### src/rtl/cmsdk_ahb_bm_pkg.sv
// Encodings shared by the bus-matrix input stage, output arbiter and output stage.
package cmsdk_ahb_bm_pkg;

    typedef enum logic [1:0] {
        HTRANS_IDLE   = 2'b00,
        HTRANS_BUSY   = 2'b01,
        HTRANS_NONSEQ = 2'b10,
        HTRANS_SEQ    = 2'b11
    } htrans_e;

    typedef enum logic [2:0] {
        HBURST_SINGLE = 3'b000,
        HBURST_INCR   = 3'b001,
        HBURST_WRAP4  = 3'b010,
        HBURST_INCR4  = 3'b011,
        HBURST_WRAP8  = 3'b100,
        HBURST_INCR8  = 3'b101,
        HBURST_WRAP16 = 3'b110,
        HBURST_INCR16 = 3'b111
    } hburst_e;

    localparam logic HRESP_OKAY  = 1'b0;
    localparam logic HRESP_ERROR = 1'b1;

    // Only NONSEQ/SEQ carry a real transfer; IDLE and BUSY are never held.
    function automatic logic trans_is_active(input logic [1:0] trans);
        return (trans == HTRANS_NONSEQ) || (trans == HTRANS_SEQ);
    endfunction

endpackage

### src/rtl/cmsdk_ahb_bm_input_stage_if.sv
// Master-side AHB-Lite bus of one bus-matrix input port.
// Handshake: an address phase is offered when HSELS & HTRANSS[1] and is taken
// when HREADYS is high; HREADYOUTS low stretches the master's current phase.
interface cmsdk_ahb_bm_input_stage_if #(
    parameter int ADDR_WIDTH = 32
);
    logic                  HSELS;
    logic [ADDR_WIDTH-1:0] HADDRS;
    logic [1:0]            HTRANSS;
    logic                  HWRITES;
    logic [2:0]            HSIZES;
    logic [2:0]            HBURSTS;
    logic [3:0]            HPROTS;
    logic                  HMASTLOCKS;
    logic                  HREADYS;
    logic                  HREADYOUTS;
    logic                  HRESPS;

    modport slave (
        input  HSELS, HADDRS, HTRANSS, HWRITES, HSIZES, HBURSTS, HPROTS,
               HMASTLOCKS, HREADYS,
        output HREADYOUTS, HRESPS
    );

    modport master (
        output HSELS, HADDRS, HTRANSS, HWRITES, HSIZES, HBURSTS, HPROTS,
               HMASTLOCKS, HREADYS,
        input  HREADYOUTS, HRESPS
    );
endinterface

### src/rtl/cmsdk_ahb_bm_input_stage.sv
// Bus-matrix input stage: holds an address phase the matrix cannot take yet and
// stalls the master until it is granted, then relays the slave's data-phase response.
module cmsdk_ahb_bm_input_stage
    import cmsdk_ahb_bm_pkg::*;
#(
    parameter int ADDR_WIDTH = 32
) (
    input  logic                  HCLK,
    input  logic                  HRESETn,
    cmsdk_ahb_bm_input_stage_if.slave ahb,
    output logic                  sel_in,
    output logic [ADDR_WIDTH-1:0] addr_in,
    output logic [1:0]            trans_in,
    output logic                  write_in,
    output logic [2:0]            size_in,
    output logic [2:0]            burst_in,
    output logic [3:0]            prot_in,
    output logic                  mastlock_in,
    output logic                  held_tran_in,
    input  logic                  active_in,
    input  logic                  readyout_in,
    input  logic                  resp_in
);

    logic                  w_trans_valid;
    logic                  r_hold;
    logic                  r_data_ph;
    logic [ADDR_WIDTH-1:0] r_addr;
    logic [1:0]            r_trans;
    logic                  r_write;
    logic [2:0]            r_size;
    logic [2:0]            r_burst;
    logic [3:0]            r_prot;
    logic                  r_mastlock;

    assign w_trans_valid = ahb.HSELS & trans_is_active(ahb.HTRANSS) & ahb.HREADYS;

    // A new capture is refused while holding; a master that still offers one is out of protocol.
    always_ff @(posedge HCLK) begin
        if (!HRESETn) begin
            r_hold     <= 1'b0;
            r_addr     <= '0;
            r_trans    <= '0;
            r_write    <= 1'b0;
            r_size     <= '0;
            r_burst    <= '0;
            r_prot     <= '0;
            r_mastlock <= 1'b0;
        end else if (w_trans_valid && !active_in && !r_hold) begin
            r_hold     <= 1'b1;
            r_addr     <= ahb.HADDRS;
            r_trans    <= ahb.HTRANSS;
            r_write    <= ahb.HWRITES;
            r_size     <= ahb.HSIZES;
            r_burst    <= ahb.HBURSTS;
            r_prot     <= ahb.HPROTS;
            r_mastlock <= ahb.HMASTLOCKS;
        end else if (r_hold && active_in) begin
            r_hold     <= 1'b0;
        end
    end

    always_ff @(posedge HCLK) begin
        if (!HRESETn) begin
            r_data_ph <= 1'b0;
        end else if (active_in) begin
            r_data_ph <= 1'b1;
        end else if (readyout_in) begin
            r_data_ph <= 1'b0;
        end
    end

    always_comb begin
        sel_in       = r_hold | (ahb.HSELS & ahb.HREADYS);
        held_tran_in = r_hold;
        addr_in      = ahb.HADDRS;
        trans_in     = ahb.HTRANSS;
        write_in     = ahb.HWRITES;
        size_in      = ahb.HSIZES;
        burst_in     = ahb.HBURSTS;
        prot_in      = ahb.HPROTS;
        mastlock_in  = ahb.HMASTLOCKS;
        if (r_hold) begin
            addr_in     = r_addr;
            trans_in    = r_trans;
            write_in    = r_write;
            size_in     = r_size;
            burst_in    = r_burst;
            prot_in     = r_prot;
            mastlock_in = r_mastlock;
        end
    end

    // Response path: forced wait while holding, otherwise the owning slave's handshake.
    always_comb begin
        ahb.HREADYOUTS = 1'b1;
        ahb.HRESPS     = HRESP_OKAY;
        if (r_hold) begin
            ahb.HREADYOUTS = 1'b0;
        end else if (r_data_ph) begin
            ahb.HREADYOUTS = readyout_in;
            ahb.HRESPS     = resp_in;
        end
    end

endmodule

### src/flat_wrapper.sv
// flat-port wrapper written by rule: the top's interface ports become plain ports
module cmsdk_ahb_bm_input_stage_flat import cmsdk_ahb_bm_pkg::*;
#(
    parameter int ADDR_WIDTH = 32
)
  (HCLK, HRESETn, sel_in, addr_in, trans_in, write_in, size_in, burst_in, prot_in, mastlock_in, held_tran_in, active_in, readyout_in, resp_in, ahb_HSELS, ahb_HADDRS, ahb_HTRANSS, ahb_HWRITES, ahb_HSIZES, ahb_HBURSTS, ahb_HPROTS, ahb_HMASTLOCKS, ahb_HREADYS, ahb_HREADYOUTS, ahb_HRESPS);
  cmsdk_ahb_bm_input_stage_if #(.ADDR_WIDTH(ADDR_WIDTH)) ahb_i ();
  input  logic HCLK;
  input  logic HRESETn;
  output logic sel_in;
  output logic [ADDR_WIDTH-1:0] addr_in;
  output logic [1:0] trans_in;
  output logic write_in;
  output logic [2:0] size_in;
  output logic [2:0] burst_in;
  output logic [3:0] prot_in;
  output logic mastlock_in;
  output logic held_tran_in;
  input  logic active_in;
  input  logic readyout_in;
  input  logic resp_in;
  input wire logic [$bits(ahb_i.HSELS)-1:0] ahb_HSELS;
  input wire logic [$bits(ahb_i.HADDRS)-1:0] ahb_HADDRS;
  input wire logic [$bits(ahb_i.HTRANSS)-1:0] ahb_HTRANSS;
  input wire logic [$bits(ahb_i.HWRITES)-1:0] ahb_HWRITES;
  input wire logic [$bits(ahb_i.HSIZES)-1:0] ahb_HSIZES;
  input wire logic [$bits(ahb_i.HBURSTS)-1:0] ahb_HBURSTS;
  input wire logic [$bits(ahb_i.HPROTS)-1:0] ahb_HPROTS;
  input wire logic [$bits(ahb_i.HMASTLOCKS)-1:0] ahb_HMASTLOCKS;
  input wire logic [$bits(ahb_i.HREADYS)-1:0] ahb_HREADYS;
  output wire logic [$bits(ahb_i.HREADYOUTS)-1:0] ahb_HREADYOUTS;
  output wire logic [$bits(ahb_i.HRESPS)-1:0] ahb_HRESPS;
  assign ahb_i.HSELS = ahb_HSELS;
  assign ahb_i.HADDRS = ahb_HADDRS;
  assign ahb_i.HTRANSS = ahb_HTRANSS;
  assign ahb_i.HWRITES = ahb_HWRITES;
  assign ahb_i.HSIZES = ahb_HSIZES;
  assign ahb_i.HBURSTS = ahb_HBURSTS;
  assign ahb_i.HPROTS = ahb_HPROTS;
  assign ahb_i.HMASTLOCKS = ahb_HMASTLOCKS;
  assign ahb_i.HREADYS = ahb_HREADYS;
  assign ahb_HREADYOUTS = ahb_i.HREADYOUTS;
  assign ahb_HRESPS = ahb_i.HRESPS;
  cmsdk_ahb_bm_input_stage #(.ADDR_WIDTH(ADDR_WIDTH)) u_core (.HCLK(HCLK), .HRESETn(HRESETn), .ahb(ahb_i), .sel_in(sel_in), .addr_in(addr_in), .trans_in(trans_in), .write_in(write_in), .size_in(size_in), .burst_in(burst_in), .prot_in(prot_in), .mastlock_in(mastlock_in), .held_tran_in(held_tran_in), .active_in(active_in), .readyout_in(readyout_in), .resp_in(resp_in));
endmodule
### config.mk
export PLATFORM = ihp-sg13g2
export DESIGN_NAME = cmsdk_ahb_bm_input_stage_flat
export DESIGN_NICKNAME = d
export VERILOG_FILES = /design/src/rtl/cmsdk_ahb_bm_pkg.sv /design/src/rtl/cmsdk_ahb_bm_input_stage_if.sv /design/src/rtl/cmsdk_ahb_bm_input_stage.sv /design/src/flat_wrapper.sv
export SDC_FILE = /design/constraint.sdc
export NUM_CORES = 1
export LEC_CHECK = 0
export CAP_MARGIN = 10
export CORE_MARGIN = 24
export CORE_UTILIZATION = 50
export CTS_CLUSTER_DIAMETER = 80
export DETAILED_ROUTE_END_ITERATION = 7
export DONT_BUFFER_PORTS = 1
export MAX_ROUTING_LAYER = Metal4
export PLACE_DENSITY = 0.78
export SLEW_MARGIN = 15
export SYNTH_ARGS = -nofsm -noshare
export SYNTH_HDL_FRONTEND = slang
export SYNTH_SLANG_ARGS = --single-unit
### constraint.sdc
create_clock -name HCLK -period 1 [get_ports HCLK]
set_input_delay 0.1 -clock HCLK [delete_from_list [all_inputs] [get_ports HCLK]]
set_output_delay 0.1 -clock HCLK [all_outputs]
set_load 0.03 [all_outputs]
### ihp-sg13g2_excerpts/config.mk
# Excerpt of ihp-sg13g2/config.mk
# The design's config.mk overrides what is set with ?=.
export DONT_USE_CELLS += \
sg13g2_lgcp_1 \
sg13g2_sighold \
sg13g2_slgcp_1 \
sg13g2_dfrbp_2
export IO_PLACER_V ?= Metal2
export IO_PLACER_H ?= Metal3
export CORE_MARGIN ?= 17.5
export PLACE_DENSITY ?= 0.65
export MIN_ROUTING_LAYER    ?= Metal2
export MAX_ROUTING_LAYER    ?= Metal5
### ihp-sg13g2_excerpts/tech.lef
# Excerpt of ihp-sg13g2/lef/sg13g2_tech.lef
LAYER Metal2
  TYPE ROUTING ;
  DIRECTION VERTICAL ;
  PITCH 0.48 ;
  WIDTH 0.20 ;
END Metal2
LAYER Metal3
  TYPE ROUTING ;
  DIRECTION HORIZONTAL ;
  PITCH 0.42 ;
  WIDTH 0.20 ;
END Metal3
LAYER Metal4
  TYPE ROUTING ;
  DIRECTION VERTICAL ;
  PITCH 0.48 ;
  WIDTH 0.20 ;
END Metal4
LAYER Metal5
  TYPE ROUTING ;
  DIRECTION HORIZONTAL ;
  PITCH 0.42 ;
  WIDTH 0.20 ;
END Metal5
# Excerpt of ihp-sg13g2/lef/sg13g2_stdcell.lef
SITE CoreSite
  CLASS CORE ;
  SIZE 0.48 BY 3.78 ;
END CoreSite
### ihp-sg13g2_excerpts/setRC.tcl
# Excerpt of ihp-sg13g2/setRC.tcl
# kohm/um and pF/um, for estimates until the routed wires are extracted.
set_layer_rc -layer Metal2 -resistance 2.53519E-03 -capacitance 1.69121E-04
set_layer_rc -layer Metal3 -resistance 1.54329E-03 -capacitance 1.82832E-04
set_layer_rc -layer Metal4 -resistance 6.31424E-04 -capacitance 1.66454E-04
set_layer_rc -layer Metal5 -resistance 6.84051E-04 -capacitance 8.57431E-05
set_wire_rc -signal -resistance 2.07259E-03 -capacitance 1.73072E-04
set_wire_rc -clock -resistance 2.48603E-03 -capacitance 1.44812E-04
### ihp-sg13g2_excerpts/cells.lib
/* An excerpt, not the whole library; the values are those that the flow read. It holds, for a
   selection of cell families, the type with the most total area after synthesis of the first run.
   It also covers part of the worst setup path after synthesis of the first run. Delay tables are
   given for some arcs of that path, cut to the rows and columns near its slews and loads. Further
   tables are examples, with their first few index points only. Other cells, attributes and tables
   are omitted. */
/* ihp-sg13g2/lib/sg13g2_stdcell_typ_1p20V_25C.lib */
library (sg13g2_stdcell_typ_1p20V_25C) {
  delay_model : table_lookup;
  capacitive_load_unit (1,pf);
  leakage_power_unit : "1pW";
  time_unit : "1ns";
  voltage_unit : "1V";
  nom_temperature : 25;
  nom_voltage : 1.2;
  operating_conditions (sg13g2_stdcell_typ_1p20V_25C) {
    process : 1;
    temperature : 25;
    voltage : 1.2;
  }
  power_lut_template (POWER_7x7ds1) {
    variable_1 : input_transition_time;
    variable_2 : total_output_net_capacitance;
  }
  lu_table_template (TIMING_DELAY_7x7ds1) {
    variable_1 : input_net_transition;
    variable_2 : total_output_net_capacitance;
  }
  power_lut_template (passive_POWER_7x1ds1) {
    variable_1 : input_transition_time;
  }
  cell (sg13g2_and2_1) {
    area : 9.072;
    cell_leakage_power : 137.61;
    pin (X) {
      direction : "output";
      function : "(A*B)";
      max_capacitance : 0.3;
    }
    pin (A) {
      direction : "input";
      capacitance : 0.00254256;
      rise_capacitance : 0.00254437;
      fall_capacitance : 0.00254074;
    }
    pin (B) {
      direction : "input";
      capacitance : 0.00253612;
      rise_capacitance : 0.0025895;
      fall_capacitance : 0.00248274;
    }
  }
  cell (sg13g2_buf_16) {
    area : 45.36;
    cell_leakage_power : 1385.39;
    pin (X) {
      direction : "output";
      function : "A";
      max_capacitance : 4.8;
      timing () {
        related_pin : "A";
        timing_sense : positive_unate;
        timing_type : combinational;
        cell_rise (TIMING_DELAY_7x7ds1) {
          index_1 ("0.0186, 0.0966, 0.174");
          index_2 ("0.001, 0.3744, 0.624");
          values ( \
            "0.0559696, 0.129942, 0.174003", \
            "0.09361, 0.168776, 0.212744", \
            "0.118026, 0.195208, 0.238981" \
          );
        }
      }
    }
    pin (A) {
      direction : "input";
      capacitance : 0.0170499;
      rise_capacitance : 0.0173358;
      fall_capacitance : 0.016764;
    }
  }
  cell (sg13g2_dfrbpq_1) {
    area : 48.9888;
    cell_leakage_power : 510.516;
    pin (Q) {
      direction : "output";
      function : "IQ";
      max_capacitance : 0.3;
      timing () {
        related_pin : "CLK";
        timing_sense : non_unate;
        timing_type : rising_edge;
        cell_fall (TIMING_DELAY_7x7ds1) {
          index_1 ("0.0186, 0.0966");
          index_2 ("0.001, 0.0234, 0.039, 0.0648");
          values ( \
            "0.154285, 0.209118, 0.243731, 0.300859", \
            "0.191894, 0.246853, 0.281603, 0.338701" \
          );
        }
      }
    }
    pin (CLK) {
      direction : "input";
      capacitance : 0.00276968;
      rise_capacitance : 0.00296935;
      fall_capacitance : 0.00253673;
      internal_power () {
        rise_power (passive_POWER_7x1ds1) {
          index_1 ("0.0186, 0.0966");
          values ( \
            "0.0110468, 0.0106605" \
          );
        }
      }
    }
    pin (D) {
      direction : "input";
      capacitance : 0.00141962;
      rise_capacitance : 0.00140953;
      fall_capacitance : 0.00142972;
    }
    pin (RESET_B) {
      direction : "input";
      capacitance : 0.00508666;
      rise_capacitance : 0.00509659;
      fall_capacitance : 0.00507838;
    }
    ff (IQ,IQN) {
      clear : "RESET_B'";
      clocked_on : "CLK";
      next_state : "D";
    }
  }
  cell (sg13g2_mux2_1) {
    area : 18.144;
    cell_leakage_power : 246.339;
    pin (X) {
      direction : "output";
      function : "(!S*A0)+(S*A1)";
      max_capacitance : 0.3;
      internal_power () {
        related_pin : "S";
        rise_power (POWER_7x7ds1) {
          index_1 ("0.0186, 0.0966, 0.174");
          index_2 ("0.001, 0.0234");
          values ( \
            "0.00907677, 0.00945737", \
            "0.00898543, 0.00934673", \
            "0.00895423, 0.00924473" \
          );
        }
      }
    }
    pin (A0) {
      direction : "input";
      capacitance : 0.00278055;
      rise_capacitance : 0.00282301;
      fall_capacitance : 0.00273808;
    }
    pin (A1) {
      direction : "input";
      capacitance : 0.00288461;
      rise_capacitance : 0.0029269;
      fall_capacitance : 0.00284232;
    }
    pin (S) {
      direction : "input";
      capacitance : 0.00505031;
      rise_capacitance : 0.00509659;
      fall_capacitance : 0.00500403;
    }
  }
  cell (sg13g2_nand2b_2) {
    area : 14.5152;
    pin (Y) {
      direction : "output";
      function : "!(!A_N*B)";
      max_capacitance : 0.6;
      timing () {
        related_pin : "A_N";
        timing_sense : positive_unate;
        timing_type : combinational;
        cell_fall (TIMING_DELAY_7x7ds1) {
          index_1 ("0.0966, 0.174, 0.3294");
          index_2 ("0.001, 0.0468, 0.078");
          values ( \
            "0.122387, 0.226631, 0.293458", \
            "0.148539, 0.254066, 0.320917", \
            "0.18721, 0.295218, 0.362141" \
          );
        }
      }
    }
    pin (A_N) {
      direction : "input";
      capacitance : 0.00219968;
      rise_capacitance : 0.00223209;
      fall_capacitance : 0.00216728;
    }
    pin (B) {
      direction : "input";
      capacitance : 0.00561566;
      rise_capacitance : 0.00570838;
      fall_capacitance : 0.00552294;
    }
  }
  cell (sg13g2_nor3_2) {
    area : 16.3296;
    pin (Y) {
      direction : "output";
      function : "!(A+B+C)";
      max_capacitance : 0.6;
      timing () {
        related_pin : "C";
        timing_sense : negative_unate;
        timing_type : combinational;
        cell_rise (TIMING_DELAY_7x7ds1) {
          index_1 ("0.0186, 0.0966");
          index_2 ("0.001, 0.0468");
          values ( \
            "0.0462979, 0.253526", \
            "0.0695274, 0.282839" \
          );
        }
      }
    }
    pin (A) {
      direction : "input";
      capacitance : 0.00575969;
      rise_capacitance : 0.00569391;
      fall_capacitance : 0.00582547;
    }
    pin (B) {
      direction : "input";
      capacitance : 0.0057518;
      rise_capacitance : 0.00575015;
      fall_capacitance : 0.00575344;
    }
    pin (C) {
      direction : "input";
      capacitance : 0.00557185;
      rise_capacitance : 0.00574315;
      fall_capacitance : 0.00540054;
    }
  }
}
## Yosys cells after proc, flatten, opt, wreduce, memory -nomap -nowiden

Cells that the tools add are included.

| storage, ports and cells | value |
|---|---|
| flip-flop bits (word level) | 48 |
| bits of input ports | 53 |
| output and inout port bits | 50 |
| word-level logic and storage cells | 38 |

| cells by class | value |
|---|---|
| eq/ne operators | 2 |
| mux-type cells | 15 |
| bitwise logic cells | 4 |
| reductions and logical operators | 8 |

Operators by type and width:

| kind | count |
|---|---|
| $mux 32 | 1 |
| $mux 1 | 10 |
| $mux 3 | 2 |
| $eq 2x2->1 const B | 2 |
| $mux 4 | 1 |
| $reduce_bool 2->1 | 2 |
| $and 1x1->1 | 3 |
| $logic_and 1x1->1 | 3 |
| $logic_not 1->1 | 2 |
| $mux 2 | 1 |
| $logic_or 1x1->1 | 1 |
| $or 1x1->1 | 1 |

## Logic depth before layout (Yosys ltp)

Gate-level depths: netlist of the first run.

| depth | value |
|---|---|
| depth after elaboration | 7 |
| mapped depth | 5 |

## Least setup slack after synthesis of the first run

Ideal clock, no wire load.

| path | value |
|---|---|
| kind | register -> register |
| from | reg u_core.r_hold, in the netlist u_core.held_tran_in |
| to | reg u_core.r_addr[0] |
| setup time | 0.122 ns |
| data arrival time | 0.834 ns |
| data required time | 0.878 ns |
| setup slack | 0.044 ns |
| cell stages (with the launch flop) | 6 |
| cells stage by stage | dfrbpq_1 nand2b_2 nor3_2 buf_8 buf_16 mux2_1 |

| on the way | value |
|---|---|
| word-level cells in the longest chain between the ends | 2 |

Ends and longest elaborated chain:

| element | line | RTL |
|---|---|---|
| start: declaration | cmsdk_ahb_bm_input_stage.sv:26 | `logic r_hold;` |
| start signal: assignment | cmsdk_ahb_bm_input_stage.sv:41 | `r_hold <= 1'b0;` |
| start signal: assignment | cmsdk_ahb_bm_input_stage.sv:50 | `r_hold <= 1'b1;` |
| start signal: assignment | cmsdk_ahb_bm_input_stage.sv:59 | `r_hold <= 1'b0;` |
| $logic_not 1->1 | cmsdk_ahb_bm_input_stage.sv:49 | `end else if (w_trans_valid && !active_in && !r_hold) begin` |
| $logic_and 1x1->1 | cmsdk_ahb_bm_input_stage.sv:49 |  |
| end signal: assignment | cmsdk_ahb_bm_input_stage.sv:51 | `r_addr <= ahb.HADDRS;` |
| end: declaration | cmsdk_ahb_bm_input_stage.sv:28 | `logic [ADDR_WIDTH-1:0] r_addr;` |

Every way passes these cells.
A chain may end at the register's enable or synchronous reset.

## Final worst setup path of the first run

| path | value |
|---|---|
| from | reg u_core.r_hold, in the netlist u_core.held_tran_in |
| to | out addr_in[18] |

| on the way | value |
|---|---|
| word-level cells in the longest chain between the ends | 1 |

Ends and longest elaborated chain:

| element | line | RTL |
|---|---|---|
| $mux 32 | cmsdk_ahb_bm_input_stage.sv:83 | `if (r_hold) begin` |
| end: declaration | flat_wrapper.sv:11 | `output logic [ADDR_WIDTH-1:0] addr_in;` |

Every way passes these cells.

## The excerpt's cells in the synthesized netlist of the first run

Cells by type:

| cell | count | area (um^2) |
|---|---|---|
| dfrbpq_1 | 48 | 2351.5 |
| mux2_1 | 90 | 1633.0 |
| and2_1 | 90 | 816.5 |
| buf_16 | 4 | 181.4 |
| nor3_2 | 1 | 16.3 |
| nand2b_2 | 1 | 14.5 |
| other types (14) | 33 | 281.2 |
| total | 267 | 5294.4 |

## Cell delays on the worst setup path before layout of the first run

Ideal clock, no wire load.

| start of the path | value |
|---|---|
| kind | register -> register |
| launch clock arrival | 0.0000 ns |

Arc by arc:

| cell | pins | edge in and out | slew at the input (ns) | output load (pF) | cell delay (ns) |
|---|---|---|---|---|---|
| dfrbpq_1 | CLK -> Q | rise -> fall | 0.0000 | 0.0370 | 0.2302 |
| nand2b_2 | A_N -> Y | fall -> fall | 0.1190 | 0.0108 | 0.1524 |
| nor3_2 | C -> Y | fall -> rise | 0.0491 | 0.0087 | 0.0907 |
| buf_8 | A -> X | rise -> rise | 0.0949 | 0.0948 | 0.1301 |
| buf_16 | A -> X | rise -> rise | 0.0619 | 0.0510 | 0.0869 |
| mux2_1 | S -> X | rise -> fall | 0.0285 | 0.0014 | 0.1441 |

| at the end point | value |
|---|---|
| data arrival time | 0.8344 ns |
| data required time | 0.8784 ns |
| setup slack | 0.0440 ns |

==> results of run 1 <==
per-stage QoR:
stage               power [mW]  cells
floorplan                3.045    314
global placement         3.062    314
detailed placement       3.066    314
CTS                      3.818    326
global route             3.950    335
finish                   3.811    335
power groups by stage:
stage                     combinational [mW]  sequential (mW)  clock (mW)
after detailed placement               0.376             2.69           0
after floorplan                        0.360             2.68           0
final                                  0.433             2.66       0.723
after global routing                   0.464             2.65       0.831
after CTS                              0.415             2.66       0.747
after global placement                 0.373             2.69           0
routing by layer:
layer	GRT usage, %	vias up	part of all wire, %
Metal4	0	0	0.90
Metal1	-	1013	-
Metal3	9.811	12	48
Metal5	-	-	0
Metal2	13.88	796	51
worst max path at each step:
stage	from	end	slack [ns]	depth (start not counted)
6_report	u_core.held_tran_in	addr_in[18]	-0.01	4
5_1_grt	u_core.held_tran_in	addr_in[18]	-0.08	4
4_1_cts	u_core.held_tran_in	write_in	-0.03	4
3_5_place_dp	u_core.held_tran_in	u_core.r_addr[25]	-0.03	5
3_3_place_gp	u_core.held_tran_in	u_core.r_addr[28]	0.02	5
2_1_floorplan	u_core.held_tran_in	u_core.r_addr[0]	0.04	5
worst max-delay path, cell delays in order, from the launching register on:
cell and delay, ns:
dfrbpq_2 0.20, buf_8 0.09, buf_16 0.09, buf_8 0.08, mux2_2 0.23
cells by family (layout without fill, tap and decap cells):
logic type,Yosys count,in the layout,share of synthesized area [%]
buffers and inverters,24,45,6.511
AO/OA/AOI/OAI,4,4,0.6854
multiplexers,90,90,30.84
flip-flops,48,48,44.41
other,1,48,0.1371
AND/OR/NAND/NOR,100,100,17.41
layout by cell type (no fill, tap or decap):
cell,count
a21oi_1,2
and2_1,90
and3_2,1
buf_1,9
buf_16,5
buf_2,5
buf_4,10
buf_8,9
dfrbpq_1,47
dfrbpq_2,1
dlygate4sd3_1,3
inv_1,4
mux2_1,47
mux2_2,43
nand2_1,2
nand2b_1,1
nand2b_2,1
nand3_1,1
nor2_1,1
nor2b_1,1
nor3_2,1
o21ai_1,2
or3_1,1
tiehi,48
timing repair:
action,in CTS,in global routing
endpoints found under the setup margin,62,75
hold buffers,2,1
setup buffers,1,8
resized for setup,56,13
pin swaps,0,2
endpoints found under the hold margin,2,1
layout make-up:
| cell class | instances | area (sq um) | area share, % |
|---|---|---|---|
| Tie cell | 48 | 348.4 | 5.677 |
| Multi-Input combinational cell | 194 | 2669 | 43.50 |
| Timing Repair Buffer | 32 | 613.3 | 9.994 |
| Clock buffer | 9 | 130.6 | 2.129 |
| Inverter | 4 | 21.77 | 0.3548 |
| Sequential cell | 48 | 2353 | 38.35 |
state kept, by name, summed over array words and instances, names as in the netlist:
name	cells
u_core.r_data_ph	1
u_core.r_write	1
u_core.r_mastlock	1
u_core.r_trans	2
u_core.r_prot	4
u_core.r_burst	3
u_core.held_tran_in	1
u_core.r_size	3
u_core.r_addr	32
==> summary.txt, run 1 <==
Critical path
  • WP data arrival: 0.91 ns
  • Reg2reg end: u_core.r_prot[0]
  • Worst Path Max Fanout: 8
  • Setup crit end kind: output port
  • Worst reg2reg setup slack: 0 ns
  • Worst r2r src: u_core.held_tran_in
  • R2r worst-path depth: 6
  • Data required, critical path: 0.90 ns
  • Critical path class: reg2out
  • Critical Path Start Type: flop

STA
  • Final-report hold violation count: 2
  • Final setup skew: 0.005000 ns
  • Slew Viols, Final: 0
  • Fin crit period: 1.013 ns
  • WHS: -0.02293 ns
  • Least-Margin Pin Slew: 0.1477 ns
  • Final setup fails: 18
  • Final Cycle Share: 101.3%
  • Final WS setup: -0.01332 ns
  • Setup TNS: -0.06442 ns
  • Fmax: 986.9 MHz
  • Max-fanout violation count: 0
  • Unrepaired setup endpoints after global routing: yes
  • Worst slew margin: 94.11%

Cells and area
  • Finished Core Util: 60.78%
  • P&R area growth vs syn: 15.90%
  • FILL cells: 497
  • Final nets: 390
  • Final non-filler cell area: 6136 sq um
  • Fraction of layout cells with a size suffix above 1: 22.69%
  • ANT cells: 0

Placement
  • Pre-CTS setup slack: -0.03322 ns
  • Port bufs: 0
  • Placed inst area: 5574 sq um
  • Final HPWL DP: 7.322 mm
  • Global placement routability congestion: 0.6961

Drt
  • WL Metal2: 4.837 mm
  • Routed Metal3 length: 4.634 mm
  • Vias: 1821
  • Drt total wl: 9.557 mm
  • DR WL Metal4: 86 um
  • DRC: 0
  • Final ANT Viol Nets: 0
  • Via-per-instance ratio: 5.436
  • Routed wire per std cell: 28.53 um
  • Detailed Route Iter0 Violations: 50
  • DR pass1 iterations: 4

Synth
  • Top cell type's share of synthesized area: 44.41%
  • Yosys cell types: 20
  • Mean area per synthesized cell: 19.83 sq um
  • Main flop type after synthesis: dfrbpq_1
  • Cell count after synthesis: 267
  • Post-synth top cells: and2_1 (90), mux2_1 (90), dfrbpq_1 (48), buf_1 (10), buf_2 (5)
  • Area leader, netlist: dfrbpq_1
  • Synthesized flop and latch total: 48
  • Seq/Total Area, Yosys: 44.41%
  • YS warnings: 1
  • Synth top area cells: dfrbpq_1 (44%), mux2_1 (31%), and2_1 (15%), buf_16 (3.4%), buf_1 (1.4%)
  • Synth Cell Area: 5294 sq um

Global routing
  • First-pass GRT wire length: 14.24 mm
  • Initial antenna violation count: 0
  • Largest net degree at the start of global routing: 94
  • Vias in the first global route: 1984
  • Gr usage total: 8.072%
  • Remaining Overflow, GRT: 0

Floorplan
  • Die Width: 150.9 um
  • Rows: 26
  • # IOs: 103
  • Die area: 22770 sq um
  • Chip height: 150.9 um
  • Core footprint: 10100 sq um
  • Tapcell count: 0
  • Initial Utilization: 52.44%

Clock network
  • Clk slew on worst S/H paths: 0.04 ns
  • Clk root buf: buf_4
  • CTS tree: built
  • H-Tree Depth: 3
  • CTS buffer count: 9
  • CTS Sinks: 48
  • Worst skew pair latency: 0.23 ns
  • Clock buffer depth: 2

Power and ir drop
  • Sw frac: 16.54%
  • Logic pwr share: 11.4%
  • Clk pwr share: 19.0%
  • Cell Int Power: 3.181 mW
  • Pwr dens: 621.1 nW/um^2
  • Net Sw Power: 0.6305 mW
  • P_leak: 294.4 nW
  • VDD IR-drop max: 8.506 mV
  • Sequential share of power: 69.7%

Worst hold path
  • Hold path startpoint: HRESETn
  • Hold path depth: 2
  • Hold path endpoint: u_core.r_data_ph
  • Worst Hold Class: in2reg

Outcome
  • Violated checks: hold timing, setup timing
  • Status: complete, but fails checks

Run
  • Max_cap viols: 0
No activity file was read; power rests on OpenSTA's default activity.
==> inputs of run 2 (changes only) <==
- CORE_UTILIZATION: 50 -> 40
- PLACE_DENSITY: 0.78 -> 0.67
==> run 2 against run 1 <==
The run still ends with hold timing, setup timing unresolved. Critical endpoint is now u_core.r_addr[11]. Setup slack better by 0.0044 ns. Sequential share of layout area shrank 0.75 points. Routed wire length up 2.7%. First-iteration DRC count grew 24%. Critical path depth up 1. Core utilization decreased by 11 points. Maximum frequency increased by 0.44%.
==> summary.txt, run 2 (synthesis results as in run 1) <==
Floorplan
  • Core footprint: 12580 sq um (+25%)
  • Initial Utilization: 42.10% (-10 points)
  • Chip height: 163.1 um (+8.1%)
  • # IOs: 103 (unchanged)
  • Tapcell count: 0 (unchanged)
  • Die area: 26590 sq um (+17%)
  • Die Width: 163.1 um (+8.1%)
  • Rows: 29 (+12%)

Cells and area
  • Largest regs: u_core.r_addr x32, u_core.r_prot x4
  • Multi-input gate area: 2671 sq um (about the same)
  • Max FFs per register: 32 (unchanged)
  • Fraction of layout cells with a size suffix above 1: 23.49% (+0.81 points)
  • FILL cells: 697 (+40%)
  • Most frequent cells in the layout: and2_1 (90), mux2_1 (48), tiehi (48)
  • Most common cell after layout, fill and taps aside: and2_1
  • Top reg by flops: u_core.r_addr
  • ANT cells: 0 (unchanged)
  • Final nets: 387 (-0.77%)
  • P&R area growth vs syn: 18.20%
  • Seq. cell area: 2353 sq um (unchanged)
  • Final non-filler cell area: 6258 sq um (+2.0%)

STA
  • Setup TNS: -0.04214 ns (+0.02227 ns)
  • Final setup skew: 0.003024 ns (-0.001977 ns)
  • Fmax: 991.2 MHz (+0.44%)
  • Final-report hold violation count: 2 (unchanged)
  • Max-fanout violation count: 0 (unchanged)
  • Fin crit period: 1.009 ns (-0.004427 ns)
  • Slew Viols, Final: 0 (unchanged)
  • Worst slew margin: 93.29% (-0.82 points)
  • Unrepaired setup endpoints after global routing: yes
  • WHS: -0.01310 ns (+0.009831 ns)
  • Final WS setup: -0.008896 ns (+0.004427 ns)
  • Least-Margin Pin Slew: 0.1682 ns (+0.02051 ns)
  • Final Cycle Share: 100.9% (-0.44 points)
  • Final setup fails: 10 (-8)

Placement
  • Pre-CTS setup slack: 0.02964 ns (+0.06286 ns)
  • Final HPWL DP: 7.520 mm (+2.7%)
  • Placed inst area: 5592 sq um (+0.33%)
  • Port bufs: 0 (unchanged)
  • Global placement routability congestion: 0.6678 (-4.1%)

Critical path
  • R2r worst-path depth: 5 (-1)
  • Reg2reg end: u_core.r_addr[11]
  • Most used cell along the critical path: buf_8
  • Worst setup endpoint: u_core.r_addr[11]
  • Slowest Stage Delay on Critical Path: 0.20 ns (-0.03 ns)
  • Worst r2r src: u_core.held_tran_in
  • Setup crit end kind: flop
  • Worst Path Max Fanout: 8 (unchanged)
  • Critical path class: reg2reg
  • WP data arrival: 1.12 ns (+0.21 ns)
  • CP startpoint: u_core.held_tran_in
  • Worst reg2reg setup slack: -0.009 ns (about the same)
  • Worst-path cell chain: nand2b_2 -> nor3_2 -> buf_8 -> buf_8 -> mux2_1
  • Data required, critical path: 1.11 ns (+0.21 ns)
  • Slowest CP cell: dfrbpq_2
  • Critical Path Start Type: flop

Outcome
  • Status: complete, but fails checks
  • Violated checks: hold timing, setup timing

Power and ir drop
  • Power Total: 3.830 mW (+0.49%)
  • P_leak: 441.8 nW (+50%)
  • Pwr dens: 612.0 nW/um^2 (-1.5%)
  • VDD IR-drop max: 4.798 mV (-44%)

Drt
  • Vias: 1785 (-2.0%)
  • Final ANT Viol Nets: 0 (unchanged)
  • DR pass1 iterations: 4 (unchanged)
  • Routed Metal3 length: 5.114 mm (+10%)
  • WL Metal2: 4.679 mm (-3.3%)
  • DRC: 0 (unchanged)
  • Detailed Route Iter0 Violations: 62 (+24%)
  • Via-per-instance ratio: 5.377 (-1.1%)
  • Routed wire per std cell: 29.55 um (+3.6%)
  • DR WL Metal4: 18 um (-79%)
  • Drt total wl: 9.812 mm (+2.7%)

Clock network
  • Worst skew pair latency: 0.23 ns (about the same)
  • Clk slew on worst S/H paths: 0.05 ns (about the same)
  • CTS Sinks: 48 (unchanged)
  • Clk root buf: buf_4
  • H-Tree Depth: 3 (unchanged)
  • Clock buffer depth: 2 (unchanged)
  • CTS buffer count: 9 (unchanged)
  • CTS tree: built

Global routing
  • Largest net degree at the start of global routing: 94 (unchanged)
  • Remaining Overflow, GRT: 0 (unchanged)
  • Gr usage total: 6.982% (-1.1 points)
  • Initial antenna violation count: 0 (unchanged)
  • First-pass GRT wire length: 14.49 mm (+1.8%)
  • Vias in the first global route: 2032 (+2.4%)

Worst hold path
  • Worst Hold Class: in2reg

Run
  • Max_cap viols: 0 (unchanged)
==> run 2: cell types whose count changed in the layout (fill, tap and decap cells not counted) <==
cell           previous run  this run
buf_1                     9         3
inv_1                     4         3
buf_2                     5         1
buf_4                    10        12
nand2_1                   2         1
dlygate4sd3_1             3         5
buf_16                    5         8
mux2_2                   43        42
inv_2                     0         1
nand2_2                   0         1
mux2_1                   47        48
==> run 2: area by class of cell <==
| class | count | area share [%] |
|---|---|---|
| inverters | 4 | 0.3769 |
| clock buffers | 9 | 2.088 |
| tie cells | 48 | 5.567 |
| multi-input cells | 194 | 42.68 |
| flip-flops and latches | 48 | 37.61 |
| repair buffers | 29 | 11.68 |
==> run 2: worst min path at each step <==
stage,start,endpoint,slack (ns),depth (start not counted)
global placement,ahb_HTRANSS[1],u_core.held_tran_in,0.21,2
CTS,active_in,u_core.r_trans[1],0.008,2
floorplan,ahb_HTRANSS[1],u_core.held_tran_in,0.21,2
global route,readyout_in,u_core.r_data_ph,0.02,3
detailed placement,ahb_HTRANSS[1],u_core.held_tran_in,0.22,2
finish,HRESETn,u_core.r_data_ph,-0.01,2
==> run 2: per-layer routing <==
layer / global-route usage [%] / part of all wire [%] / up-vias
Metal5: - / 0 / -
Metal4: 0 / 0.18 / 0
Metal3: 9.298 / 52 / 7
Metal2: 10.97 / 48 / 768
Metal1: - / - / 1010
==> run 2: critical path: cells and delay by family, from the launching register on <==
family	cells	cell delay, ns
buf+inv	2	0.25
flops	1	0.20
simple gates	2	0.29
mux	1	0.15
==> run 2: where the power goes <==
group | total (mW) | switching, mW | internal, mW
logic | 0.450 | 0.228 | 0.222
registers | 2.65 | 0.0124 | 2.64
clock network | 0.725 | 0.394 | 0.331
total | 3.83 | 0.635 | 3.20
==> run 2: repair_timing <==
action,4_1_cts,5_1_grt
hold buffers,3,2
endpoints found under the setup margin,45,86
pin swaps,2,2
setup buffers,1,3
gates resized for setup,63,16
hold endpoints to repair,2,1
==> run 2: through the flow <==
stage	utilization [%]	cells
final	49.76	332
after global routing	49.76	332
after CTS	47.89	327
after detailed placement	44.47	314
after global placement	44.47	314
after floorplan	-	314
==> inputs of run 3 (changes only) <==
- clock period: 1 -> 1.18 ns (I/O delays scaled with it)
==> run 3 against run 2 <==
Via count up 0.62%. Sequential power fell by 15%. Largest power group unchanged. Combinational power shrank 23%. Setup slack better by 0.096 ns. Largest cell class unchanged. The flow now finishes without violations. Clock skew fell by 0.00079 ns. Clock power is 14% lower.
==> summary.txt, run 3 (synthesis results as in run 1) <==
Clock network
  • Clk slew on worst S/H paths: 0.05 ns (about the same)
  • CTS Sinks: 48 (unchanged)
  • Clock buffer depth: 2 (unchanged)
  • H-Tree Depth: 3 (unchanged)
  • Clk root buf: buf_4
  • Setup Buffers After CTS: 0 (-1)
  • Worst skew pair latency: 0.23 ns (about the same)
  • CTS tree: built
  • CTS buffer count: 9 (unchanged)

Cells and area
  • Final non-filler cell area: 5875 sq um (-6.1%)
  • P&R area growth vs syn: 10.97%
  • ANT cells: 0 (unchanged)
  • Max FFs per register: 32 (unchanged)
  • Top reg by flops: u_core.r_addr
  • Fraction of layout cells with a size suffix above 1: 18.48% (-5.0 points)
  • Most common cell after layout, fill and taps aside: and2_1
  • Non-Filler Instances: 330 (-0.60%)
  • Largest regs: u_core.r_addr x32, u_core.r_prot x4
  • Final nets: 385 (-0.52%)
  • Most frequent cells in the layout: and2_1 (90), mux2_1 (56), dfrbpq_1 (48), tiehi (48), mux2_2 (34)

STA
  • Setup TNS: 0 ns (+0.04214 ns)
  • Final setup fails: 0 (-10)
  • Worst slew margin: 92.44% (-0.85 points)
  • WHS: 0.003385 ns (+0.01648 ns)
  • Slew Viols, Final: 0 (unchanged)
  • Least-Margin Pin Slew: 0.1895 ns (+0.02127 ns)
  • Final-report hold violation count: 0 (-2)
  • Max-fanout violation count: 0 (unchanged)
  • Unrepaired setup endpoints after global routing: no
  • Final setup skew: 0.002237 ns (-0.0007866 ns)
  • Fmax: 915.2 MHz
  • Fin crit period: 1.093 ns
  • Final Cycle Share: 92.60%

Critical path
  • Setup crit end kind: output port
  • Most used cell along the critical path: buf_4
  • Worst-path cell chain: buf_4 -> buf_8 -> buf_4 -> mux2_2
  • Critical Path Start Type: flop
  • Critical path class: reg2out
  • Data required, critical path: 1.06 ns (-0.05 ns)
  • Worst Path Max Fanout: 7 (-1)
  • Slowest CP cell: mux2_2
  • Slowest Stage Delay on Critical Path: 0.24 ns (+0.04 ns)
  • WP data arrival: 0.97 ns (-0.15 ns)

Floorplan
  • Tapcell count: 0 (unchanged)
  • Rows: 29 (unchanged)
  • Chip height: 163.1 um (unchanged)
  • Core footprint: 12580 sq um (unchanged)
  • Die Width: 163.1 um (unchanged)
  • Die area: 26590 sq um (unchanged)
  • # IOs: 103 (unchanged)
  • Initial Utilization: 42.10% (unchanged)

Placement
  • Placed Cells: 316 (+0.64%)
  • Final HPWL DP: 7.632 mm (+1.5%)
  • Port bufs: 0 (unchanged)
  • Placed inst area: 5545 sq um (-0.84%)
  • Global placement routability congestion: 0.6709 (+0.46%)

Power and ir drop
  • Pwr dens: 547.6 nW/um^2 (-11%)
  • P_leak: 448.3 nW (+1.5%)
  • Power Total: 3.217 mW (-16%)
  • VDD IR-drop max: 4.016 mV (-16%)

Drt
  • Vias: 1796 (+0.62%)
  • Routed wire per std cell: 29.75 um (+0.65%)
  • DR pass1 iterations: 4 (unchanged)
  • DRC: 0 (unchanged)
  • Drt total wl: 9.816 mm (about the same)
  • Detailed Route Iter0 Violations: 43 (-31%)
  • Final ANT Viol Nets: 0 (unchanged)
  • Via-per-instance ratio: 5.442 (+1.2%)

Worst hold path
  • Worst Hold Class: in2reg

Run
  • Max_cap viols: 0 (unchanged)

Global routing
  • Vias in the first global route: 2039 (+0.34%)
  • Remaining Overflow, GRT: 0 (unchanged)
  • Largest net degree at the start of global routing: 94 (unchanged)
  • Initial antenna violation count: 0 (unchanged)
  • First-pass GRT wire length: 14.64 mm (+0.99%)
  • Gr usage total: 7.055% (+0.073 points)

Outcome
  • Status: finished, final reports clean
run 3: cell count changes in the layout (fill, tap and decap cells not counted), moves of 2 or more:
cell and delta:
buf_2 +5, mux2_1 +8, buf_16 -8, buf_1 +3, buf_4 +2, mux2_2 -8
buf_8 -4
run 3: worst max-delay path, delay by kind of cell (launching register included):
family / cells / cell delay (ns)
flops: 1 / 0.19
mux: 1 / 0.24
buf+inv: 3 / 0.32
run 3: final cells by class:
cell class,count,area (sq um)
clock buffers,9,130.6
fillers,745,6701
inverters,4,21.77
multi-input cells,194,2653
flip-flops and latches,48,2351
tie cells,48,348.4
repair buffers,27,370.1
run 3: per-stage QoR:
stage	util [%]	worst slack (ns)
6_report	46.72	0.08737
4_1_cts	46.28	0.003958
2_1_floorplan	-	0.2066
3_3_place_gp	44.09	0.1743
3_5_place_dp	44.09	0.1563
5_1_grt	46.72	0.004370
run 3: what timing repair did:
item / CTS / global route
hold buffers: 4 / 1
gates cloned: 0 / 0
endpoints found under the setup margin: 42 / 27
hold endpoints to repair: 2 / 1
resized for setup: 36 / 11
run 3: metal layers:
| metal | vias to the layer above | GRT usage [%] | routed length, um |
|---|---|---|---|
| Metal1 | 1002 | - | - |
| Metal2 | 788 | 11.15 | 4723 |
| Metal3 | 6 | 9.351 | 5076 |
| Metal4 | 0 | 0 | 16 |
| Metal5 | - | - | 0 |
run 3: final timing paths:
path | depth (start not counted) | start | slack (ns) | endpoint
setup reg to reg | 5 | u_core.held_tran_in | 0.15 | u_core.r_burst[1]
setup / recovery | 4 | u_core.held_tran_in | 0.09 | addr_in[9]
hold / removal | 2 | HRESETn | 0.003 | u_core.r_data_ph
hold reg to reg | 2 | u_core.r_trans[1] | 0.30 | u_core.r_trans[1]
run 3: power by group:
group	switching, mW	internal (mW)	total (mW)
Sequential	0.0107	2.24	2.25
Combinational	0.187	0.158	0.345
Clock	0.342	0.280	0.623
Total	0.540	2.68	3.22
